File: src/rtl/noc_output_arbiter_pkg.sv
// Shared NoC types and constants for the router output stage.
// Latency: n/a (types and constants only).
// Backpressure: n/a.
package params_noc;

   // Router geometry and downstream buffering defaults
   localparam int N_IN_DEF      = 5;
   localparam int BUF_DEPTH_DEF = 4;
   localparam int CREDIT_W      = $clog2(BUF_DEPTH_DEF + 1);

   // Virtual channels on each output link
   localparam int vc_Num = 2;
   localparam int VC_W   = (vc_Num > 1) ? $clog2(vc_Num) : 1;

   localparam int FLIT_DATA_W = 16;

   // Router port indices
   typedef enum logic [2:0] {
      LOCAL = 3'd0,
      NORTH = 3'd1,
      SOUTH = 3'd2,
      EAST  = 3'd3,
      WEST  = 3'd4
   } port_e;

   typedef enum logic [1:0] {
      HEAD     = 2'd0,
      BODY     = 2'd1,
      TAIL     = 2'd2,
      HEADTAIL = 2'd3
   } flit_Data_Label;

   typedef struct packed {
      flit_Data_Label          label;
      logic [VC_W-1:0]         vc_Id;
      logic [FLIT_DATA_W-1:0]  data;
   } flit_Data_withvc;

endpackage

File: src/rtl/noc_output_arbiter_rr.sv
// Round-robin arbiter: one-hot grant to the first request at or after the pointer.
// Latency: combinational grant; pointer moves to winner+1 on the next edge.
// Backpressure: none; a cycle with no request leaves the pointer unchanged.
// Ports: clk_i/rst_i (sync active-high), req_i request vector, gnt_o one-hot grant.
module rr_arbiter #(
   parameter int N = 5
) (
   input  logic         clk_i,
   input  logic         rst_i,
   input  logic [N-1:0] req_i,
   output logic [N-1:0] gnt_o
);

   localparam int PW = (N > 1) ? $clog2(N) : 1;

   logic [PW-1:0] ptr_q, ptr_d;

   always_comb begin
      logic          found;
      logic [PW-1:0] idx;
      found = 1'b0;
      idx   = '0;
      gnt_o = '0;
      ptr_d = ptr_q;
      // Walk from the pointer upward, wrapping at N; first hit wins.
      for (int k = 0; k < N; k++) begin
         idx = PW'((int'(ptr_q) + k) % N);
         if (!found && req_i[idx]) begin
            found      = 1'b1;
            gnt_o[idx] = 1'b1;
            ptr_d      = PW'((int'(idx) + 1) % N);
         end
      end
   end

   always_ff @(posedge clk_i) begin
      if (rst_i) ptr_q <= '0;
      else       ptr_q <= ptr_d;
   end

endmodule

File: src/rtl/noc_output_arbiter.sv
// Output-port arbiter: round-robin over inputs with per-VC wormhole lock and credit flow control.
// Latency: grant is same-cycle combinational; granted flit is registered onto the link next cycle.
// Backpressure: an input waits while its VC has no credit or is locked by another packet.
// Ports: req_valid_i/req_flit_i/req_ready_o input side; out_valid_o/out_flit_o link;
//        credit_return_i one pulse per freed downstream slot; credit_err_o sticky overflow flag.
module noc_output_arbiter
   import params_noc::*;
#(
   parameter int N_IN      = N_IN_DEF,
   parameter int BUF_DEPTH = BUF_DEPTH_DEF
) (
   input  logic                clk,
   input  logic                rst,
   input  logic [N_IN-1:0]     req_valid_i,
   input  flit_Data_withvc     req_flit_i [N_IN],
   output logic [N_IN-1:0]     req_ready_o,
   output logic                out_valid_o,
   output flit_Data_withvc     out_flit_o,
   input  logic [vc_Num-1:0]   credit_return_i,
   output logic                credit_err_o
);

   localparam int CW = $clog2(BUF_DEPTH + 1);
   localparam int IW = (N_IN > 1) ? $clog2(N_IN) : 1;

   logic [CW-1:0]     credit_q    [vc_Num];
   logic [CW-1:0]     credit_d    [vc_Num];
   logic [vc_Num-1:0] owner_vld_q, owner_vld_d;
   logic [IW-1:0]     owner_idx_q [vc_Num];
   logic [IW-1:0]     owner_idx_d [vc_Num];
   logic              err_q, err_d;
   logic              out_vld_q, out_vld_d;
   flit_Data_withvc   out_flit_q, out_flit_d;

   logic [N_IN-1:0]   elig;
   logic [N_IN-1:0]   gnt;
   logic              gnt_any;
   logic [IW-1:0]     gnt_idx;
   flit_Data_withvc   gnt_flit;

   // Eligibility: needs credit, and either a free VC for a packet start or
   // ownership of the VC for a packet continuation. Held off during reset.
   always_comb begin
      logic [VC_W-1:0] v;
      logic            is_head;
      v       = '0;
      is_head = 1'b0;
      elig    = '0;
      for (int i = 0; i < N_IN; i++) begin
         v       = req_flit_i[i].vc_Id;
         is_head = (req_flit_i[i].label == HEAD) || (req_flit_i[i].label == HEADTAIL);
         if (!rst && req_valid_i[i] && (credit_q[v] != '0)) begin
            if (is_head) elig[i] = !owner_vld_q[v];
            else         elig[i] = owner_vld_q[v] && (owner_idx_q[v] == IW'(i));
         end
      end
   end

   rr_arbiter #(.N(N_IN)) u_rr (
      .clk_i (clk),
      .rst_i (rst),
      .req_i (elig),
      .gnt_o (gnt)
   );

   assign req_ready_o = gnt;

   // Grant is one-hot, so at most one iteration fires.
   always_comb begin
      gnt_any  = 1'b0;
      gnt_idx  = '0;
      gnt_flit = '0;
      for (int i = 0; i < N_IN; i++) begin
         if (gnt[i]) begin
            gnt_any  = 1'b1;
            gnt_idx  = IW'(i);
            gnt_flit = req_flit_i[i];
         end
      end
   end

   always_comb begin
      logic send;
      send        = 1'b0;
      credit_d    = credit_q;
      owner_vld_d = owner_vld_q;
      owner_idx_d = owner_idx_q;
      err_d       = err_q;
      out_vld_d   = gnt_any;
      out_flit_d  = gnt_any ? gnt_flit : out_flit_q;
      for (int v = 0; v < vc_Num; v++) begin
         send = gnt_any && (gnt_flit.vc_Id == VC_W'(v));
         // Send and return in the same cycle cancel out.
         if (send && !credit_return_i[v]) begin
            credit_d[v] = credit_q[v] - 1'b1;
         end else if (!send && credit_return_i[v]) begin
            if (credit_q[v] == CW'(BUF_DEPTH)) err_d = 1'b1;
            else                               credit_d[v] = credit_q[v] + 1'b1;
         end
         // HEADTAIL and BODY leave ownership alone.
         if (send && gnt_flit.label == HEAD) begin
            owner_vld_d[v] = 1'b1;
            owner_idx_d[v] = gnt_idx;
         end else if (send && gnt_flit.label == TAIL) begin
            owner_vld_d[v] = 1'b0;
         end
      end
   end

   always_ff @(posedge clk) begin
      if (rst) begin
         for (int v = 0; v < vc_Num; v++) begin
            credit_q[v]    <= CW'(BUF_DEPTH);
            owner_idx_q[v] <= '0;
         end
         owner_vld_q <= '0;
         err_q       <= 1'b0;
         out_vld_q   <= 1'b0;
         out_flit_q  <= '0;
      end else begin
         credit_q    <= credit_d;
         owner_idx_q <= owner_idx_d;
         owner_vld_q <= owner_vld_d;
         err_q       <= err_d;
         out_vld_q   <= out_vld_d;
         out_flit_q  <= out_flit_d;
      end
   end

   assign out_valid_o  = out_vld_q;
   assign out_flit_o   = out_flit_q;
   assign credit_err_o = err_q;

endmodule

File: config.mk
export PLATFORM = asap7
export DESIGN_NAME = noc_output_arbiter
export DESIGN_NICKNAME = d
export VERILOG_FILES = /design/src/rtl/noc_output_arbiter_pkg.sv /design/src/rtl/noc_output_arbiter_rr.sv /design/src/rtl/noc_output_arbiter.sv
export SDC_FILE = /design/constraint.sdc
export NUM_CORES = 1
export LEC_CHECK = 0
export BUFFER_PORTS_ARGS = -buffer_cell BUFx4_ASAP7_75t_R
export CORE_MARGIN = 3
export CORE_UTILIZATION = 34
export CORNER = WC
export CTS_BUF_LIST = BUFx8_ASAP7_75t_R
export CTS_CLUSTER_SIZE = 8
export DETAILED_ROUTE_END_ITERATION = 6
export REMOVE_ABC_BUFFERS = 1
export SYNTH_ARGS = -nofsm -noshare
export SYNTH_HDL_FRONTEND = slang
export SYNTH_HIERARCHICAL = 1
export SYNTH_MINIMUM_KEEP_SIZE = 0
export SYNTH_SLANG_ARGS = --single-unit
File: constraint.sdc
# times in ps, capacitances in fF
create_clock -name clk -period 3120 [get_ports clk]
set_input_delay 468 -clock clk [delete_from_list [all_inputs] [get_ports clk]]
set_output_delay 468 -clock clk [all_outputs]
set_load 2 [all_outputs]
==> results of run 1 <==
-- registers in the layout, summed over array words and instances, names as in the netlist --
name,count
credit_err_o,1
credit_q,6
out_flit_o,19
out_valid_o,1
owner_idx_q,6
owner_vld_q,2
u_rr/ptr_q,3
-- kinds of logic after synthesis --
| group | count (synthesis) |
|---|---|
| AO/OA/AOI/OAI | 186 |
| AND/OR/NAND/NOR | 168 |
| buffers and inverters | 117 |
| flip-flops | 38 |
| XOR/XNOR | 10 |
| adder cells (fa/ha/maj) | 3 |
-- final cells by class --
| class | count | area (um^2) | share of cell area |
|---|---|---|---|
| Clock inverter | 3 | 0.248 | 0.00344 |
| Clock buffer | 5 | 0.875 | 0.0121 |
| Tap cell | 94 | 2.74 | 0.0380 |
| Multi-Input combinational cell | 367 | 40.5 | 0.562 |
| Timing Repair Buffer | 137 | 13.7 | 0.191 |
| Inverter | 66 | 2.92 | 0.0404 |
| Sequential cell | 38 | 11.1 | 0.154 |
-- per-layer routing --
metal  routed length [um]  vias up  GRT usage
M1                      -     2100          -
M2                    592     2833      0.110
M3                    807      399      0.108
M4                    344       86     0.0520
M5                    157        0     0.0293
M6                      0        0          0
M7                      0        -          0
-- cells in the final DEF, fill, tap and decap left out, types with 4 or more instances in the layout --
| master | count |
|---|---|
| BUFx2_ASAP7_75t_R | 8 |
| AND3x1_ASAP7_75t_R | 20 |
| AND2x2_ASAP7_75t_R | 29 |
| NOR3x1_ASAP7_75t_R | 5 |
| AO221x1_ASAP7_75t_R | 33 |
| AOI21x1_ASAP7_75t_R | 11 |
| AO32x1_ASAP7_75t_R | 23 |
| OAI21x1_ASAP7_75t_R | 9 |
| BUFx8_ASAP7_75t_R | 5 |
| BUFx4_ASAP7_75t_R | 129 |
| XNOR2x2_ASAP7_75t_R | 6 |
| AO22x1_ASAP7_75t_R | 6 |
| AND4x1_ASAP7_75t_R | 4 |
| OR4x1_ASAP7_75t_R | 7 |
| OA21x2_ASAP7_75t_R | 40 |
| OR5x1_ASAP7_75t_R | 11 |
| OR2x2_ASAP7_75t_R | 17 |
| AO21x1_ASAP7_75t_R | 30 |
| NOR2x1_ASAP7_75t_R | 28 |
| OA211x2_ASAP7_75t_R | 14 |
| NAND2x1_ASAP7_75t_R | 21 |
| DFFHQNx1_ASAP7_75t_R | 38 |
| INVx1_ASAP7_75t_R | 64 |
| AND5x1_ASAP7_75t_R | 4 |
| OR3x1_ASAP7_75t_R | 14 |
| AOI211x1_ASAP7_75t_R | 5 |
-- through the flow --
| step | util | instances | worst slack, ps |
|---|---|---|---|
| 6_report | 0.435 | 710 | 1381 |
| 5_1_grt | 0.435 | 710 | 1350 |
| 3_5_place_dp | 0.428 | 702 | 1385 |
| 2_1_floorplan | - | 471 | 1393 |
| 4_1_cts | 0.435 | 710 | 1386 |
| 3_3_place_gp | 0.428 | 702 | 1398 |
-- worst paths after layout --
| kind | start | endpoint | slack, ps | depth (start not counted) |
|---|---|---|---|---|
| setup / recovery | req_flit_i[35] | req_ready_o[1] | 1381 | 16 |
| hold / removal | out_flit_o[16]$_SDFFE_PP0P_ | out_flit_o[16]$_SDFFE_PP0P_ | 87 | 1 |
| setup reg to reg | owner_vld_q[1]$_SDFFE_PP0P_ | credit_err_o$_SDFF_PP0_ | 1737 | 20 |
| hold reg to reg | out_flit_o[16]$_SDFFE_PP0P_ | out_flit_o[16]$_SDFFE_PP0P_ | 87 | 1 |
-- worst max-delay path, stage by stage --
cell                 delay [ps]
BUFx4_ASAP7_75t_R            35
INVx1_ASAP7_75t_R            18
OR5x1_ASAP7_75t_R            74
AND3x1_ASAP7_75t_R           29
OR5x1_ASAP7_75t_R            75
INVx1_ASAP7_75t_R            36
INVx1_ASAP7_75t_R            29
MAJx2_ASAP7_75t_R            47
NAND2x1_ASAP7_75t_R          21
AO32x1_ASAP7_75t_R          116
OR5x1_ASAP7_75t_R            82
OAI21x1_ASAP7_75t_R          37
AND2x2_ASAP7_75t_R           45
AO21x1_ASAP7_75t_R           33
AO21x1_ASAP7_75t_R           58
BUFx4_ASAP7_75t_R            61
==> flow_metrics.py, run 1 <==
metrics = {
    "sta": {
        "final.setup_skew_ps": 3.73,
        "report.final.hold_viol_count": 0,
        "final.setup.tns_ps": 0,
        "fmax_mhz": 575,
        "grt_setup_unrepaired": "no",
        "final_setup_violating_endpoints": 0,
        "worst_slew_slack_as_a_fraction_of_its_limit": 0.353,
        "worst_max_slew_pin_slew_ps": 207,
        "finalCritPeriodShare": 0.558,
        "timing_max_transition_violations_final": 0,
        "holdWs_ps": 87.1,
        "layout_min_cycle_time_ps": 1739,
    },
    "logic_synthesis": {
        "yosys_warnings": 33,
        "yosys.area_share.simple": 0.273,
        "synth_top_cells_by_area": "DFFHQNx1_ASAP7_75t_R, AO221x1_ASAP7_75t_R, OA21x2_ASAP7_75t_R, INVx1_ASAP7_75t_R, BUFx2_ASAP7_75t_R",
        "syn_area_um2": 58.6,
        "combinational_family_with_the_most_area_after_synthesis": "compound AO/OA/AOI/OAI gates",
        "post-synth-top-count-cell": "INVx1_ASAP7_75t_R",
        "compound_cell_area_share_of_the_yosys_netlist": 0.385,
        "synth_sequential_area_ratio": 0.189,
        "synthFlopType": "DFFHQNx1_ASAP7_75t_R",
        "post_synth_xor_area_fraction": 0.0276,
        "post_synth.cell_area_avg_um2": 0.112,
        "synthesis.instances": 522,
        "synth.top_cell.area_share": 0.189,
        "async_flop_share": 0,
        "synth_adder_area_share": 0.00672,
        "yosysTopAreaCell": "DFFHQNx1_ASAP7_75t_R",
        "synth_cell_type_count": 44,
        "synth_common_cells": "INVx1_ASAP7_75t_R, OA21x2_ASAP7_75t_R, BUFx2_ASAP7_75t_R, DFFHQNx1_ASAP7_75t_R, AO221x1_ASAP7_75t_R",
        "synth-seq-cells": 38,
    },
    "critical_path": {
        "worst_ep_arrival_time_ps": 1271,
        "worstPathRequired_ps": 2652,
        "crit_path_start_kind": "input port",
        "crit_path_end_kind": "output port",
        "worstPathMaxFanout": 15,
        "criticalPathCategory": "input port to output port",
    },
    "cts": {
        "clk-insertion-delay-late_ps": 69,
        "clock_sinks": 38,
        "cts_tree": "done",
        "clk_transition_reported_paths_ps": 24,
        "cts_made_buffers": 5,
        "cts_htree_levels": 2,
        "cts-root-buf": "BUFx8_ASAP7_75t_R",
        "cts.repair_timing.setup_buffer_count": 0,
        "holdBufCountCts": 0,
        "cts.repair.resized": 0,
        "cts.path.max_buffers": 2,
    },
    "route": {
        "drt_pass1_iterations": 4,
        "vias_per_cell": 7.63,
        "vias": 5418,
        "final_routed_drc_violation_total": 0,
        "wl_um": 1900,
        "drtIter0Drc": 323,
        "wire_length_per_cell_um": 2.68,
        "antenna_left": 0,
    },
    "global_routing": {
        "grt_first_pass_wirelength_um": 2820,
        "globalRouteOverflowTotal": 0,
        "grt.total_usage": 0.0605,
        "grt_pass1_vias": 5116,
        "largest_net_degree_at_the_start_of_global_routing": 29,
    },
    "floorplan": {
        "placement_rows": 47,
        "die_area_um2": 366,
        "core_region_area_um2": 166,
        "die_x_um": 19.1,
        "chipHeight_um": 19.1,
        "start_util": 0.353,
        "pin_count": 130,
    },
    "layout": {
        "final_cell_area_um2": 72.2,
        "ant_diodes": 0,
        "final_net_count": 719,
        "final.fill_count": 894,
        "final_layout_size_suffix_gt1_frac": 0.443,
        "area_growth_syn_to_layout_pct": 23.2,
    },
    "placement": {
        "portBuffers": 129,
        "gp_congestion": 0.591,
        "placedInstanceArea_um2": 71.0,
        "place_hpwl_um": 1550,
    },
    "min_path": {
        "min_path_type": "register to register",
    },
    "run": {
        "cap_viol_max_count": 0,
    },
    "run_status": {
        "outcome": "complete, no violations",
    },
}
Power of run 1 is not shown: default switching activity piles up to over one toggle a cycle in this logic, so the estimate is an artifact.
==> run 2: changes to the inputs <==
Settings changed: ABC_AREA from default to 1.
Clock period 3120 ps to 1800 ps, I/O delays scaled along.
==> run 2 against run 1 <==
  * Worst setup slack got worse by 1000 ps
  * Non-clock buffer count is 6 lower
  * Synthesized area rose by 11%
  * Register-to-register slack worse by 1100 ps
  * Critical endpoint is now req_ready_o[3]
  * Largest cell class unchanged
  * Highest routed layer unchanged
==> flow_metrics.py, run 2 <==
metrics = {
    "route": {
        "final_routed_drc_violation_total": 0,
        "drt_pass1_iterations": 4,
        "antenna_left": 0,
        "wl_um": 1920,
        "drtIter0Drc": 79,
        "vias": 5370,
        "wire_length_per_cell_um": 2.42,
        "vias_per_cell": 6.78,
    },
    "placement": {
        "gp_congestion": 0.603,
        "portBuffers": 129,
        "placedInstanceArea_um2": 78.5,
        "place_hpwl_um": 1640,
    },
    "cts": {
        "holdBufCountCts": 0,
        "cts_made_buffers": 5,
        "cts.repair_timing.setup_buffer_count": 0,
        "cts.repair.resized": 0,
        "cts_htree_levels": 2,
        "cts-root-buf": "BUFx8_ASAP7_75t_R",
        "clk_transition_reported_paths_ps": 23,
        "cts_tree": "done",
        "clock_sinks": 38,
        "clk-insertion-delay-late_ps": 68,
        "cts.path.max_buffers": 2,
    },
    "critical_path": {
        "crit_path_end_kind": "output port",
        "worstPathMaxFanout": 39,
        "criticalPathCategory": "input port to output port",
        "path_cells": "BUFx4 -> INVx1 -> OA211x2 -> AND3x1 -> INVx1 -> NAND2x1 -> NAND2x1 -> NAND2x1 -> INVx2 -> OAI21x1 -> NOR3x2 -> NAND3x2 -> NOR2x1 -> AOI21x1 -> AND3x1 -> BUFx5 -> BUFx4",
        "worst_ep_arrival_time_ps": 1156,
        "worst_path_max_delay_cell": "INVx1_ASAP7_75t_R",
        "worstPathRequired_ps": 1530,
        "crit_path_start_kind": "input port",
        "delay_of_the_slowest_cell_on_the_worst_path_ps": 98,
        "most_used_cell_cp": "NAND2x1_ASAP7_75t_R",
    },
    "floorplan": {
        "pin_count": 130,
        "die_area_um2": 393,
        "die_x_um": 19.8,
        "core_region_area_um2": 186,
        "chipHeight_um": 19.8,
        "placement_rows": 50,
        "start_util": 0.350,
    },
    "sta": {
        "final.setup_skew_ps": 3.18,
        "fmax_mhz": 701,
        "report.final.hold_viol_count": 0,
        "final.setup.tns_ps": 0,
        "layout_min_cycle_time_ps": 1426,
        "worst_slew_slack_as_a_fraction_of_its_limit": 0.192,
        "finalCritPeriodShare": 0.792,
        "worst_max_slew_pin_slew_ps": 258,
        "grt_setup_unrepaired": "no",
        "final_setup_violating_endpoints": 0,
        "timing_max_transition_violations_final": 0,
    },
    "min_path": {
        "min_path_type": "register to register",
    },
    "run": {
        "cap_viol_max_count": 0,
    },
    "logic_synthesis": {
        "synthFlopType": "DFFHQNx1_ASAP7_75t_R",
        "synth_sequential_area_ratio": 0.170,
        "synth_common_cells": "INVx1_ASAP7_75t_R, NAND2x1_ASAP7_75t_R, AOI21x1_ASAP7_75t_R",
        "synth.top_cell.area_share": 0.170,
        "syn_area_um2": 65.1,
        "post-synth-top-count-cell": "INVx1_ASAP7_75t_R",
        "async_flop_share": 0,
        "yosysTopAreaCell": "DFFHQNx1_ASAP7_75t_R",
        "synth-seq-cells": 38,
        "synth_top_cells_by_area": "DFFHQNx1_ASAP7_75t_R, NAND2x1_ASAP7_75t_R, AOI21x1_ASAP7_75t_R, OAI21x1_ASAP7_75t_R, AO21x1_ASAP7_75t_R",
        "yosys_warnings": 33,
        "synthesis.instances": 581,
        "post_synth.cell_area_avg_um2": 0.112,
        "synth_cell_type_count": 42,
    },
    "layout": {
        "most_used_cells_in_the_layout_excluding_fill_and_tap_cells": "BUFx4_ASAP7_75t_R, INVx1_ASAP7_75t_R, NAND2x1_ASAP7_75t_R",
        "final_net_count": 795,
        "layout_commonest_cell": "BUFx4_ASAP7_75t_R",
        "final.fill_count": 944,
        "largest_register_ff_count": 19,
        "final_layout_size_suffix_gt1_frac": 0.337,
        "final_cell_area_um2": 79.7,
        "area_growth_syn_to_layout_pct": 22.4,
        "ant_diodes": 0,
    },
    "global_routing": {
        "grt_pass1_vias": 5302,
        "largest_net_degree_at_the_start_of_global_routing": 40,
        "grt.total_usage": 0.0583,
        "grt_first_pass_wirelength_um": 2890,
        "globalRouteOverflowTotal": 0,
    },
    "run_status": {
        "outcome": "complete, no violations",
    },
}
[run 2: cell types whose count changed in the layout (fill, tap and decap cells not counted), sizes merged, moves of 12 or more]
cell	delta
AO21	+28
AO221	-31
AO32	-17
AOI21	+43
AOI221	+13
INV	+22
NAND2	+58
NOR2	+25
OA21	-31
OAI21	+42
OR2	-14
OR5	-12
[run 2: final timing paths]
| check | slack, ps | endpoint | startpoint | cells after the start |
|---|---|---|---|---|
| worst max-delay path | 374 | req_ready_o[3] | rst | 17 |
| worst max register to register | 611 | owner_idx_q[2]$_SDFFE_PP0P_ | credit_q[0]$_SDFFE_PP0P_ | 21 |
| worst min-delay path | 98 | out_flit_o[0]$_SDFFE_PP0P_ | out_flit_o[0]$_SDFFE_PP0P_ | 2 |
| worst min register to register | 98 | out_flit_o[0]$_SDFFE_PP0P_ | out_flit_o[0]$_SDFFE_PP0P_ | 2 |
[run 2: logic make-up (layout without fill, tap and decap cells)]
family | count (synthesis) | after routing | synth area share
AOI/OAI and AO/OA | 211 | 211 | 0.378
xor gates and xnor gates | 10 | 10 | 0.0249
buffers and inverters | 117 | 228 | 0.108
DFF | 38 | 38 | 0.170
and+or+nand+nor | 205 | 205 | 0.319
[run 2: worst max-delay path, delay by kind of cell]
kind	cells	cell delay [ps]
buf+inv	6	360
simple gates	8	341
compound gates	3	159
[run 2: area by class of cell]
class | instances | area [um^2] | share of cell area
clock buffer | 6 | 1.05 | 0.0132
inverter | 89 | 4.18 | 0.0525
timing repair buffer | 131 | 13.4 | 0.168
multi-input combinational | 426 | 46.9 | 0.589
clock inverter | 2 | 0.146 | 0.00183
tap | 100 | 2.92 | 0.0366
sequential | 38 | 11.1 | 0.139
[run 2: metal layers]
metal	GRT usage	vias up	wire, um
M1	-	2161	-
M4	0.0586	68	371
M3	0.107	354	831
M5	0.0195	0	106
M2	0.103	2787	610
M7	0	-	0
M6	0	0	0
[run 2: through the flow]
step / instances / setup slack (ps) / utilization / hold slack, ps
final: 792 / 374 / 0.429 / 97.8
after global routing: 792 / 338 / 0.429 / 101
after CTS: 792 / 384 / 0.429 / 98.2
after detailed placement: 784 / 358 / 0.422 / 96.5
after global placement: 784 / 373 / 0.422 / 96.6
after floorplan: 553 / 356 / - / 92.0
Power of run 2 is left out for the same reason.
==> run 3: changes to the inputs <==
Settings changed: ABC_AREA 1 to 0.
Clock period 1800 ps to 1260 ps, I/O delays scaled along.
==> run 3 against run 2 <==
  * Via count grew 2.6%
  * Design area decreased by 8.2%
  * Hold slack got worse by 13 ps
  * First-iteration DRC count increased to 3.0 times the previous value
  * Largest cell class unchanged
  * Wire length shrank 0.31%
==> flow_metrics.py, run 3 (synthesis results as in run 1) <==
metrics = {
    "layout": {
        "area_growth_syn_to_layout_pct": 24.9,
        "final_layout_size_suffix_gt1_frac": 0.455,
        "layout_commonest_cell": "BUFx4_ASAP7_75t_R",
        "final.fill_count": 883,
        "most_used_cells_in_the_layout_excluding_fill_and_tap_cells": "BUFx4_ASAP7_75t_R, INVx1_ASAP7_75t_R, OA21x2_ASAP7_75t_R",
        "final_net_count": 732,
        "largest_register_ff_count": 19,
        "ant_diodes": 0,
    },
    "cts": {
        "clk-insertion-delay-late_ps": 70,
        "cts_made_buffers": 5,
        "cts_htree_levels": 2,
        "cts.repair_timing.setup_buffer_count": 0,
        "cts.path.max_buffers": 2,
        "cts.repair.resized": 0,
        "holdBufCountCts": 0,
        "cts-root-buf": "BUFx8_ASAP7_75t_R",
        "clock_sinks": 38,
        "cts_tree": "done",
        "clk_transition_reported_paths_ps": 24,
    },
    "sta": {
        "layout_min_cycle_time_ps": 1232,
        "post_layout_worst_setup_margin_ps": 27.8,
        "fmax_mhz": 812,
        "grt_setup_unrepaired": "no",
        "holdWs_ps": 85.2,
        "finalCritPeriodShare": 0.978,
        "timing_max_transition_violations_final": 0,
        "report.final.hold_viol_count": 0,
        "final_setup_violating_endpoints": 0,
        "final.setup_skew_ps": 4.66,
        "worst_slew_slack_as_a_fraction_of_its_limit": 0.269,
        "worst_max_slew_pin_slew_ps": 234,
    },
    "route": {
        "m3WireLength_um": 820,
        "drt_pass1_iterations": 4,
        "vias": 5512,
        "wl_m4_um": 374,
        "antenna_left": 0,
        "m2_layer_wirelength_in_the_final_routing_um": 581,
        "wl_um": 1910,
        "drtIter0Drc": 236,
        "wire_length_per_cell_um": 2.65,
        "vias_per_cell": 7.62,
        "final_routed_drc_violation_total": 0,
    },
    "min_path": {
        "holdCritStartpoint": "out_flit_o[16]$_SDFFE_PP0P_",
        "min_path_type": "register to register",
        "hold_end": "out_flit_o[16]$_SDFFE_PP0P_",
        "holdPathStages": 1,
    },
    "critical_path": {
        "timing.reg2reg.worst_path_depth": 20,
        "crit_path_end_kind": "output port",
        "r2r_slack_ps": 78,
        "origin_of_the_critical_flop_to_flop_path": "owner_vld_q[1]$_SDFFE_PP0P_",
        "r2r_end": "credit_err_o$_SDFF_PP0_",
        "worstPathRequired_ps": 1071,
        "criticalPathCategory": "input port to output port",
        "worst_ep_arrival_time_ps": 1043,
        "crit_start": "req_flit_i[75]",
        "worstPathMaxFanout": 18,
        "crit_path_start_kind": "input port",
    },
    "floorplan": {
        "placement_rows": 47,
        "pin_count": 130,
        "chipHeight_um": 19.1,
        "start_util": 0.353,
        "die_area_um2": 366,
        "die_x_um": 19.1,
        "core_region_area_um2": 166,
    },
    "global_routing": {
        "grt.total_usage": 0.0607,
        "largest_net_degree_at_the_start_of_global_routing": 26,
        "globalRouteOverflowTotal": 0,
        "grt_pass1_vias": 5194,
        "grt_first_pass_wirelength_um": 2830,
    },
    "placement": {
        "gp_congestion": 0.590,
        "pre_cts_ws_ps": 9.22,
        "portBuffers": 129,
        "place_hpwl_um": 1560,
    },
    "run": {
        "cap_viol_max_count": 0,
    },
    "run_status": {
        "outcome": "complete, no violations",
    },
}
## run 3: layer usage
metal | part of all wire | GRT usage
M2 | 0.30 | 0.110
M3 | 0.43 | 0.111
M4 | 0.20 | 0.0549
M5 | 0.071 | 0.0242
M6 | 0 | 0
M7 | 0 | 0
## run 3: area by class of cell
cell class | count | area [um^2] | area share
Clock buffer | 5 | 0.875 | 0.0120
Clock inverter | 3 | 0.248 | 0.00339
Inverter | 66 | 2.92 | 0.0399
Multi-Input combinational cell | 367 | 40.5 | 0.554
Sequential cell | 38 | 11.1 | 0.151
Tap cell | 94 | 2.74 | 0.0375
Timing Repair Buffer | 150 | 14.8 | 0.202
## run 3: how the worst max path moves through the flow
stage | slack (ps) | end | cells after the start
detailed placement | 9 | credit_err_o$_SDFF_PP0_ | 21
finish | 28 | req_ready_o[3] | 18
CTS | 9 | req_ready_o[3] | 17
global route | 2 | req_ready_o[3] | 18
global placement | 15 | req_ready_o[3] | 17
floorplan | -176 | credit_err_o$_SDFF_PP0_ | 19
## run 3: worst max-delay path, stage by stage
cell                  delay (ps)
BUFx4_ASAP7_75t_R             29
XNOR2x2_ASAP7_75t_R           56
OA211x2_ASAP7_75t_R           54
OR5x1_ASAP7_75t_R             74
AOI21x1_ASAP7_75t_R           32
BUFx2_ASAP7_75t_R             43
NOR2x1_ASAP7_75t_R            22
OAI21x1_ASAP7_75t_R           26
OA22x2_ASAP7_75t_R            43
AO32x1_ASAP7_75t_R            56
BUFx2_ASAP7_75t_R             56
AOI22x1_ASAP7_75t_R           21
OA21x2_ASAP7_75t_R            42
OR4x1_ASAP7_75t_R             59
OA211x2_ASAP7_75t_R           57
AOI211x1_ASAP7_75t_R          59
BUFx5_ASAP7_75t_R             72
BUFx4_ASAP7_75t_R             47
## run 3: stage by stage
step	area (um^2)	setup TNS, ps	utilization	std cells
after global placement	72.0	0	0.434	715
after detailed placement	72.0	0	0.434	715
after floorplan	54.5	-2470	-	471
after global routing	73.2	0	0.441	723
final	73.2	0	0.441	723
after CTS	73.1	0	0.441	723
Power of run 3 is left out for the same reason.
